===== src/rtl/stage_db_pkg.sv =====
// Shared sizing defaults and FSM encoding for the stage-database collector.
// No logic; imported by the collector top and its record buffer.
package stage_db_pkg;

    localparam int DEF_DATA_WIDTH               = 12;
    localparam int DEF_NUM_CLASSIFIERS_STAGE    = 10;
    localparam int DEF_NUM_PARAM_PER_CLASSIFIER = 19;
    localparam int DEF_NUM_STAGE_THRESHOLD      = 3;
    localparam int DEF_IDX_WIDTH                = 10;

    localparam int NUM_DATABASE_INDEX =
        DEF_NUM_CLASSIFIERS_STAGE * DEF_NUM_PARAM_PER_CLASSIFIER + DEF_NUM_STAGE_THRESHOLD;
    localparam int RECORD_WIDTH = DEF_NUM_PARAM_PER_CLASSIFIER * DEF_DATA_WIDTH;

    typedef enum logic [1:0] {
        S_CLASSIFIER = 2'd0,
        S_STAGE      = 2'd1,
        S_DONE       = 2'd2
    } state_e;

    // Counter width that stays legal when a count of one is configured.
    function automatic int clog2_min1(input int v);
        return (v <= 1) ? 1 : $clog2(v);
    endfunction

endpackage


===== src/rtl/stage_db_record_buffer.sv =====
// Two-entry (assembly + output) classifier record buffer with overflow detect.
// Latency: completed record appears on rec_vld_o one cycle after its last word.
// Backpressure: rec_rdy_i stalls output; with both entries full, words are dropped and flagged.
module stage_db_record_buffer
    import stage_db_pkg::*;
#(
    parameter int DATA_WIDTH = DEF_DATA_WIDTH,
    parameter int NUM_PARAM  = DEF_NUM_PARAM_PER_CLASSIFIER,
    parameter int IDX_WIDTH  = DEF_IDX_WIDTH,
    parameter int PIDX_WIDTH = clog2_min1(NUM_PARAM)
) (
    input  logic                            clk_fpga,
    input  logic                            reset_fpga,
    input  logic                            clear_i,
    input  logic                            word_vld_i,
    input  logic [DATA_WIDTH-1:0]           word_dat_i,
    input  logic [PIDX_WIDTH-1:0]           word_idx_i,
    input  logic                            word_last_i,
    input  logic [IDX_WIDTH-1:0]            word_tree_i,
    output logic                            word_acc_o,
    output logic                            asm_full_o,
    output logic                            overflow_o,
    output logic                            rec_vld_o,
    input  logic                            rec_rdy_i,
    output logic [NUM_PARAM*DATA_WIDTH-1:0] rec_dat_o,
    output logic [IDX_WIDTH-1:0]            rec_tree_o
);

    localparam int RW = NUM_PARAM * DATA_WIDTH;

    logic [RW-1:0]        asm_q, asm_d, out_q, out_d;
    logic [IDX_WIDTH-1:0] asm_tree_q, asm_tree_d, out_tree_q, out_tree_d;
    logic                 asm_full_q, asm_full_d, out_vld_q, out_vld_d;
    logic                 ovf_q, ovf_d;
    logic                 xfer, out_free, blocked, complete;

    assign xfer       = out_vld_q & rec_rdy_i;
    assign out_free   = ~out_vld_q | xfer;
    assign blocked    = asm_full_q & ~out_free;
    assign word_acc_o = word_vld_i & ~blocked;
    assign complete   = word_acc_o & word_last_i;

    always_comb begin
        asm_d      = asm_q;
        asm_tree_d = asm_tree_q;
        asm_full_d = asm_full_q;
        out_d      = out_q;
        out_tree_d = out_tree_q;
        out_vld_d  = out_vld_q;
        ovf_d      = ovf_q | (word_vld_i & blocked);

        for (int k = 0; k < NUM_PARAM; k++) begin
            if (word_acc_o && (word_idx_i == PIDX_WIDTH'(k))) begin
                asm_d[k*DATA_WIDTH +: DATA_WIDTH] = word_dat_i;
            end
        end

        if (xfer) begin
            out_vld_d = 1'b0;
        end
        // A pending record moves out while a new word may land in slot 0.
        if (asm_full_q && out_free) begin
            out_d      = asm_q;
            out_tree_d = asm_tree_q;
            out_vld_d  = 1'b1;
            asm_full_d = 1'b0;
        end
        // The completing word bypasses straight to the output when it can.
        if (complete) begin
            if (out_free && !asm_full_q) begin
                out_d      = asm_d;
                out_tree_d = word_tree_i;
                out_vld_d  = 1'b1;
            end else begin
                asm_full_d = 1'b1;
                asm_tree_d = word_tree_i;
            end
        end

        if (clear_i) begin
            asm_d      = '0;
            asm_tree_d = '0;
            asm_full_d = 1'b0;
            out_d      = '0;
            out_tree_d = '0;
            out_vld_d  = 1'b0;
            ovf_d      = 1'b0;
        end
    end

    always_ff @(posedge clk_fpga or posedge reset_fpga) begin
        if (reset_fpga) begin
            asm_q      <= '0;
            asm_tree_q <= '0;
            asm_full_q <= 1'b0;
            out_q      <= '0;
            out_tree_q <= '0;
            out_vld_q  <= 1'b0;
            ovf_q      <= 1'b0;
        end else begin
            asm_q      <= asm_d;
            asm_tree_q <= asm_tree_d;
            asm_full_q <= asm_full_d;
            out_q      <= out_d;
            out_tree_q <= out_tree_d;
            out_vld_q  <= out_vld_d;
            ovf_q      <= ovf_d;
        end
    end

    assign asm_full_o = asm_full_q;
    assign overflow_o = ovf_q;
    assign rec_vld_o  = out_vld_q;
    assign rec_dat_o  = out_q;
    assign rec_tree_o = out_tree_q;

endmodule


===== src/rtl/stage_database_collector.sv =====
// Assembles serial stage-database words into per-classifier records plus stage words (optional STAGE_DB_CHECKSUM_EN).
// Latency: record valid one cycle after its last word when the output entry is free.
// Backpressure: none upstream; i_rec_ready stalls records, excess words dropped and flagged.
module stage_database_collector
    import stage_db_pkg::*;
#(
    parameter int DATA_WIDTH               = DEF_DATA_WIDTH,
    parameter int NUM_CLASSIFIERS_STAGE    = DEF_NUM_CLASSIFIERS_STAGE,
    parameter int NUM_PARAM_PER_CLASSIFIER = DEF_NUM_PARAM_PER_CLASSIFIER,
    parameter int NUM_STAGE_THRESHOLD      = DEF_NUM_STAGE_THRESHOLD,
    parameter int IDX_WIDTH                = DEF_IDX_WIDTH
) (
    input  logic                                           clk_fpga,
    input  logic                                           reset_fpga,
    input  logic                                           i_start,
    input  logic                                           i_valid,
    input  logic [DATA_WIDTH-1:0]                          i_data,
    output logic                                           o_rec_valid,
    input  logic                                           i_rec_ready,
    output logic [NUM_PARAM_PER_CLASSIFIER*DATA_WIDTH-1:0] o_rec_data,
    output logic [IDX_WIDTH-1:0]                           o_rec_tree_index,
    output logic                                           o_stage_valid,
    output logic [DATA_WIDTH-1:0]                          o_stage_threshold,
    output logic [DATA_WIDTH-1:0]                          o_parent,
    output logic [DATA_WIDTH-1:0]                          o_next,
    output logic                                           o_done,
    output logic                                           o_overflow,
    output logic                                           o_error,
    output logic [DATA_WIDTH-1:0]                          o_checksum
);

    localparam int PIDX_WIDTH = clog2_min1(NUM_PARAM_PER_CLASSIFIER);
    localparam int SIDX_WIDTH = clog2_min1(NUM_STAGE_THRESHOLD);

    state_e                state_q, state_d;
    logic [PIDX_WIDTH-1:0] param_idx_q, param_idx_d;
    logic [IDX_WIDTH-1:0]  tree_idx_q, tree_idx_d;
    logic [SIDX_WIDTH-1:0] stage_idx_q, stage_idx_d;
    logic [DATA_WIDTH-1:0] thr_q, thr_d, parent_q, parent_d, next_q, next_d;
    logic                  stage_vld_q, stage_vld_d;
    logic                  error_q, error_d, done_q, done_d;

    logic in_cls, in_stage, in_done;
    logic word_vld, cls_vld, cls_acc, stage_acc;
    logic param_last, tree_last, stage_last;
    logic asm_full, rec_vld;

    // i_start wins over a coincident word.
    assign word_vld   = i_valid & ~i_start;
    assign cls_vld    = word_vld & in_cls;
    assign stage_acc  = word_vld & in_stage;
    assign param_last = (param_idx_q == PIDX_WIDTH'(NUM_PARAM_PER_CLASSIFIER - 1));
    assign tree_last  = (tree_idx_q == IDX_WIDTH'(NUM_CLASSIFIERS_STAGE - 1));
    assign stage_last = (stage_idx_q == SIDX_WIDTH'(NUM_STAGE_THRESHOLD - 1));

    always_ff @(posedge clk_fpga or posedge reset_fpga) begin
        if (reset_fpga) begin
            state_q <= S_CLASSIFIER;
        end else begin
            state_q <= state_d;
        end
    end

    always_comb begin
        state_d = state_q;
        case (state_q)
            S_CLASSIFIER: if (cls_acc && param_last && tree_last) state_d = S_STAGE;
            S_STAGE:      if (stage_acc && stage_last) state_d = S_DONE;
            S_DONE:       state_d = S_DONE;
            default:      state_d = S_CLASSIFIER;
        endcase
        if (i_start) begin
            state_d = S_CLASSIFIER;
        end
    end

    always_comb begin
        in_cls   = 1'b0;
        in_stage = 1'b0;
        in_done  = 1'b0;
        case (state_q)
            S_CLASSIFIER: in_cls   = 1'b1;
            S_STAGE:      in_stage = 1'b1;
            S_DONE:       in_done  = 1'b1;
            default:      in_cls   = 1'b0;
        endcase
    end

    always_comb begin
        param_idx_d = param_idx_q;
        tree_idx_d  = tree_idx_q;
        stage_idx_d = stage_idx_q;
        thr_d       = thr_q;
        parent_d    = parent_q;
        next_d      = next_q;
        stage_vld_d = stage_vld_q;
        error_d     = error_q | (word_vld & in_done);
        done_d      = in_done & stage_vld_q & ~rec_vld & ~asm_full;

        if (cls_acc) begin
            if (param_last) begin
                param_idx_d = '0;
                tree_idx_d  = tree_idx_q + IDX_WIDTH'(1);
            end else begin
                param_idx_d = param_idx_q + PIDX_WIDTH'(1);
            end
        end

        if (stage_acc) begin
            if (stage_idx_q == SIDX_WIDTH'(0)) thr_d    = i_data;
            if (stage_idx_q == SIDX_WIDTH'(1)) parent_d = i_data;
            if (stage_idx_q == SIDX_WIDTH'(2)) next_d   = i_data;
            if (stage_last) begin
                stage_vld_d = 1'b1;
            end else begin
                stage_idx_d = stage_idx_q + SIDX_WIDTH'(1);
            end
        end

        if (i_start) begin
            param_idx_d = '0;
            tree_idx_d  = '0;
            stage_idx_d = '0;
            thr_d       = '0;
            parent_d    = '0;
            next_d      = '0;
            stage_vld_d = 1'b0;
            error_d     = 1'b0;
            done_d      = 1'b0;
        end
    end

    always_ff @(posedge clk_fpga or posedge reset_fpga) begin
        if (reset_fpga) begin
            param_idx_q <= '0;
            tree_idx_q  <= '0;
            stage_idx_q <= '0;
            thr_q       <= '0;
            parent_q    <= '0;
            next_q      <= '0;
            stage_vld_q <= 1'b0;
            error_q     <= 1'b0;
            done_q      <= 1'b0;
        end else begin
            param_idx_q <= param_idx_d;
            tree_idx_q  <= tree_idx_d;
            stage_idx_q <= stage_idx_d;
            thr_q       <= thr_d;
            parent_q    <= parent_d;
            next_q      <= next_d;
            stage_vld_q <= stage_vld_d;
            error_q     <= error_d;
            done_q      <= done_d;
        end
    end

    stage_db_record_buffer #(
        .DATA_WIDTH (DATA_WIDTH),
        .NUM_PARAM  (NUM_PARAM_PER_CLASSIFIER),
        .IDX_WIDTH  (IDX_WIDTH),
        .PIDX_WIDTH (PIDX_WIDTH)
    ) u_buf (
        .clk_fpga    (clk_fpga),
        .reset_fpga  (reset_fpga),
        .clear_i     (i_start),
        .word_vld_i  (cls_vld),
        .word_dat_i  (i_data),
        .word_idx_i  (param_idx_q),
        .word_last_i (param_last),
        .word_tree_i (tree_idx_q),
        .word_acc_o  (cls_acc),
        .asm_full_o  (asm_full),
        .overflow_o  (o_overflow),
        .rec_vld_o   (rec_vld),
        .rec_rdy_i   (i_rec_ready),
        .rec_dat_o   (o_rec_data),
        .rec_tree_o  (o_rec_tree_index)
    );

`ifdef STAGE_DB_CHECKSUM_EN
    logic [DATA_WIDTH-1:0] sum_q;

    always_ff @(posedge clk_fpga or posedge reset_fpga) begin
        if (reset_fpga) begin
            sum_q <= '0;
        end else if (i_start) begin
            sum_q <= '0;
        end else if (cls_acc || stage_acc) begin
            sum_q <= sum_q + i_data;
        end
    end

    assign o_checksum = sum_q;
`else
    assign o_checksum = '0;
`endif

    assign o_rec_valid       = rec_vld;
    assign o_stage_valid     = stage_vld_q;
    assign o_stage_threshold = thr_q;
    assign o_parent          = parent_q;
    assign o_next            = next_q;
    assign o_done            = done_q;
    assign o_error           = error_q;

endmodule


===== config.mk =====
export PLATFORM = ihp-sg13g2
export DESIGN_NAME = stage_database_collector
export DESIGN_NICKNAME = d
export VERILOG_FILES = /design/src/rtl/stage_db_pkg.sv /design/src/rtl/stage_db_record_buffer.sv /design/src/rtl/stage_database_collector.sv
export SDC_FILE = /design/constraint.sdc
export NUM_CORES = 1
export LEC_CHECK = 0
export BUFFER_PORTS_ARGS = -buffer_cell sg13g2_buf_2
export CORE_MARGIN = 20
export CORE_UTILIZATION = 40
export DETAILED_ROUTE_END_ITERATION = 10
export HOLD_SLACK_MARGIN = 0.02
export PLACE_DENSITY_LB_ADDON = 0.05
export SYNTH_ARGS = -nofsm -noshare
export SYNTH_HDL_FRONTEND = slang
export SYNTH_SLANG_ARGS = --single-unit

===== constraint.sdc =====
create_clock -name clk_fpga -period 10.3 [get_ports clk_fpga]
set_clock_uncertainty 0.15 [all_clocks]
set_input_delay 1.03 -clock clk_fpga [delete_from_list [all_inputs] [get_ports clk_fpga]]
set_output_delay 1.03 -clock clk_fpga [all_outputs]
set_load 0.01 [all_outputs]

==> out/results.tsv <==
metric	value	unit
critPathMaxStageDelay	0.26	ns
start_kind	input port	
fin_crit_sh	32.1	%
insertion_delay	0.34	ns
cap_violations	0	
p_leak	3970	nW
clock_path_buffers	3	
wl_per_cell	36.4	um
violations	max-fanout violations	
clkPwrFrac	41.0	%
period_needed	3.31	ns
routabilityCongestion	0.536	
htreeDepth	4	
p_int	4.24	mW
final_util	46.4	%
place_ws	6.60	ns
status	complete, but fails checks	
floorplan.initialDensity	40.7	%
synth_seq_cells	537	
drc	0	
drt_pre_antenna_iters	5	
cp_data_arrival_time	3.33	ns
cts_tree	done	
grt_setup_unrepaired	false	
die_w	374	um
crit_fanout	8	
hold_buffers	0	
synthesis.area	44700	sq um
cts-root-buf	buf_16	
slowest_stage	buf_1	
ys.flop_type	dfrbpq_1	
grt_pass1_wl	151	mm
fin_ws	6.99	ns
swShare	15.1	%
power-per-cell-area	97.9	nW/um^2
setup_viol	0	
cpLargestDelayFamily	buffers and inverters	
gr-usage-all-layers	9.53	%
rows	87	
path_buf_inv	11	
synth.yosys.seq_area_share	58.8	%
worst_pin_slew	0.644	ns
share_comb_of_total_power	2.3	%
ant_nets	0	
worstSetupPathType	in -> async	
hold_path_class	reg -> reg	
crit_chain	buf_2 -> inv_2 -> buf_1 -> buf_1 -> buf_1 -> buf_1 -> buf_1 -> buf_1 -> buf_1 -> buf_1 -> buf_1	
rrSetupSlack	7.47	ns
synth_warnings	1	
sequentialPowerShare	56.7	%
cts-resized-gates	0	
finalHoldViolCount	0	
post_cts.repair.setup_buffers	0	
drv_fanout	1	
drt_iter0_markers	800	
tapCellCount	0	
syn-instance-count	2362	
max_slew_margin	74.3	%
grt_overflow	0	
n_antenna_cell	0	
clk_pin_slew_worst_paths	0.02	ns
die_h	374	um
pin_count	308	
io_buffer_count	295	
p_total	5.00	mW
core	110000	sq um
synth_cell_types	37	
cts_sinks	537	
ir_worst_vdd	3.11	mV
cts_buffers	85	
worstPathRequired	10.32	ns
place_hpwl	79.5	mm
viasPerCell	6.35	
worst_path_most_repeated_cell	buf_1	
area_growth	14.1	%
slew_viol_final	0	
critPathCaptureType	async pin	
drive_gt1_share	22.7	%
fmax	0.302	GHz
grt_max_degree	17	
vias	18100	
power_switching	754	uW
nNetsFinal	2848	
fin_tns_setup	0	ns
syn_avg_cell_area	18.9	sq um
grt_pass1_vias	19500	
drt-total-wl	104	mm
die-area	140000	sq um
antenna_found_initial	0	
cell families (layout without fill, tap and decap cells):
family | after synthesis | count (layout) | synth area share, %
simple gates | 996 | 996 | 19.2
mux | 24 | 24 | 0.974
compound gates | 526 | 526 | 13.0
buf+inv | 266 | 736 | 7.56
other cells | 1 | 12 | 0.0162
xor+xnor | 12 | 12 | 0.389
flops | 537 | 537 | 58.8
synthesized netlist by cell type (all sizes together), types with 2 or more instances:
master | n | area [sq um]
dfrbpq | 537 | 26300
nor2b | 10 | 98.0
nand3 | 23 | 209
nor3 | 91 | 913
nand2b | 79 | 717
buf | 253 | 3300
a21oi | 267 | 3020
nor2 | 123 | 929
a21o | 106 | 1350
and4 | 2 | 29.0
xnor2 | 11 | 160
mux2 | 24 | 435
or2 | 4 | 36.3
nor4 | 15 | 229
and2 | 4 | 36.3
inv | 13 | 76.2
o21ai | 117 | 1060
nand2 | 583 | 4630
a22oi | 36 | 391
nand4 | 8 | 87.1
and3 | 3 | 38.1
nand3b | 50 | 635
cell usage in the layout, fill, tap and decap left out:
| master | Yosys | final |
|---|---|---|
| o21ai_1 | 117 | 117 |
| and2_1 | 4 | 4 |
| a21oi_2 | 109 | 109 |
| buf_1 | 83 | 329 |
| a22oi_1 | 36 | 36 |
| nor2b_2 | 2 | 2 |
| and3_1 | 3 | 3 |
| or2_1 | 4 | 4 |
| buf_2 | 70 | 295 |
| a21oi_1 | 158 | 158 |
| nand4_1 | 8 | 8 |
| nor2_1 | 113 | 113 |
| nor2_2 | 10 | 10 |
| mux2_1 | 24 | 24 |
| a21o_1 | 105 | 105 |
| tielo | 1 | 12 |
| inv_2 | 0 | 1 |
| nand3_1 | 23 | 23 |
| inv_4 | 1 | 1 |
| xor2_1 | 1 | 1 |
| nand3b_1 | 50 | 50 |
| nor3_2 | 12 | 12 |
| and4_1 | 2 | 2 |
| nand2_1 | 473 | 473 |
| xnor2_1 | 11 | 11 |
| nor3_1 | 79 | 79 |
| or4_1 | 1 | 1 |
| nor2b_1 | 8 | 8 |
| a21o_2 | 1 | 1 |
| nand2_2 | 110 | 110 |
| inv_1 | 12 | 12 |
| nand2b_1 | 79 | 79 |
| nor4_1 | 9 | 9 |
| dfrbpq_1 | 537 | 537 |
| buf_16 | 12 | 98 |
| nor4_2 | 6 | 6 |
layout make-up:
class                      instances  area [sq um]
sequential                       537         26300
fill                            6402         58900
tie                               12          87.1
timing repair buffer             624          5060
clock inverter                     1          5.44
clock buffer                      98          4450
inverter                          13          78.0
multi-input combinational       1558         15000
flip-flops by register name (all words and copies together), names as in the netlist, 2 cells and up:
name	cells
o_stage_threshold	12
u_buf.asm_q	228
u_buf.asm_tree_q	10
state_q	2
param_idx_q	5
o_parent	12
o_next	12
stage_idx_q	2
u_buf.rec_tree_o	10
tree_idx_q	10
u_buf.rec_dat_o	228
metal layers:
metal / vias to the layer above / wire length, um / track usage, %
Metal1: 9209 / - / -
Metal2: 8643 / 52500 / 22.0
Metal3: 202 / 49600 / 16.6
Metal4: 0 / 1430 / 0.0391
Metal5: - / 0 / 0
metrics by stage:
stage | std cells | instance area [sq um] | hold WS, ns
after floorplan | 2373 | 44800 | 0.113
after global placement | 2744 | 46600 | 0.123
after detailed placement | 2744 | 46600 | 0.127
after CTS | 2843 | 51000 | 0.0935
after global routing | 2843 | 51000 | 0.0588
final | 2843 | 51000 | 0.134
power by group through the flow:
stage | clock, mW | sequential, mW | combinational [mW]
2_1_floorplan | 0 | 2.89 | 0.0745
3_3_place_gp | 0 | 2.86 | 0.115
3_5_place_dp | 0 | 2.86 | 0.116
4_1_cts | 2.06 | 2.83 | 0.116
5_1_grt | 2.14 | 2.83 | 0.127
6_report | 2.05 | 2.83 | 0.114
worst min-delay path, cell delays in order, from the launching register on:
cell and delay (ns):
dfrbpq_1 0.17, nand2_1 0.04, o21ai_1 0.04
worst paths after layout:
kind	from	endpoint	cells past startpoint
setup / recovery	reset_fpga	u_buf.asm_q[174]	11
hold / removal	u_buf.asm_q[25]	u_buf.asm_q[25]	2
setup reg to reg	u_buf.rec_vld_o	u_buf.rec_dat_o[178]	13
hold reg to reg	u_buf.asm_q[25]	u_buf.asm_q[25]	2
max in group clk_fpga	i_rec_ready	u_buf.rec_dat_o[178]	14
min in group asynchronous	reset_fpga	u_buf.asm_tree_q[7]	2
No activity file was read; power rests on OpenSTA's default activity.
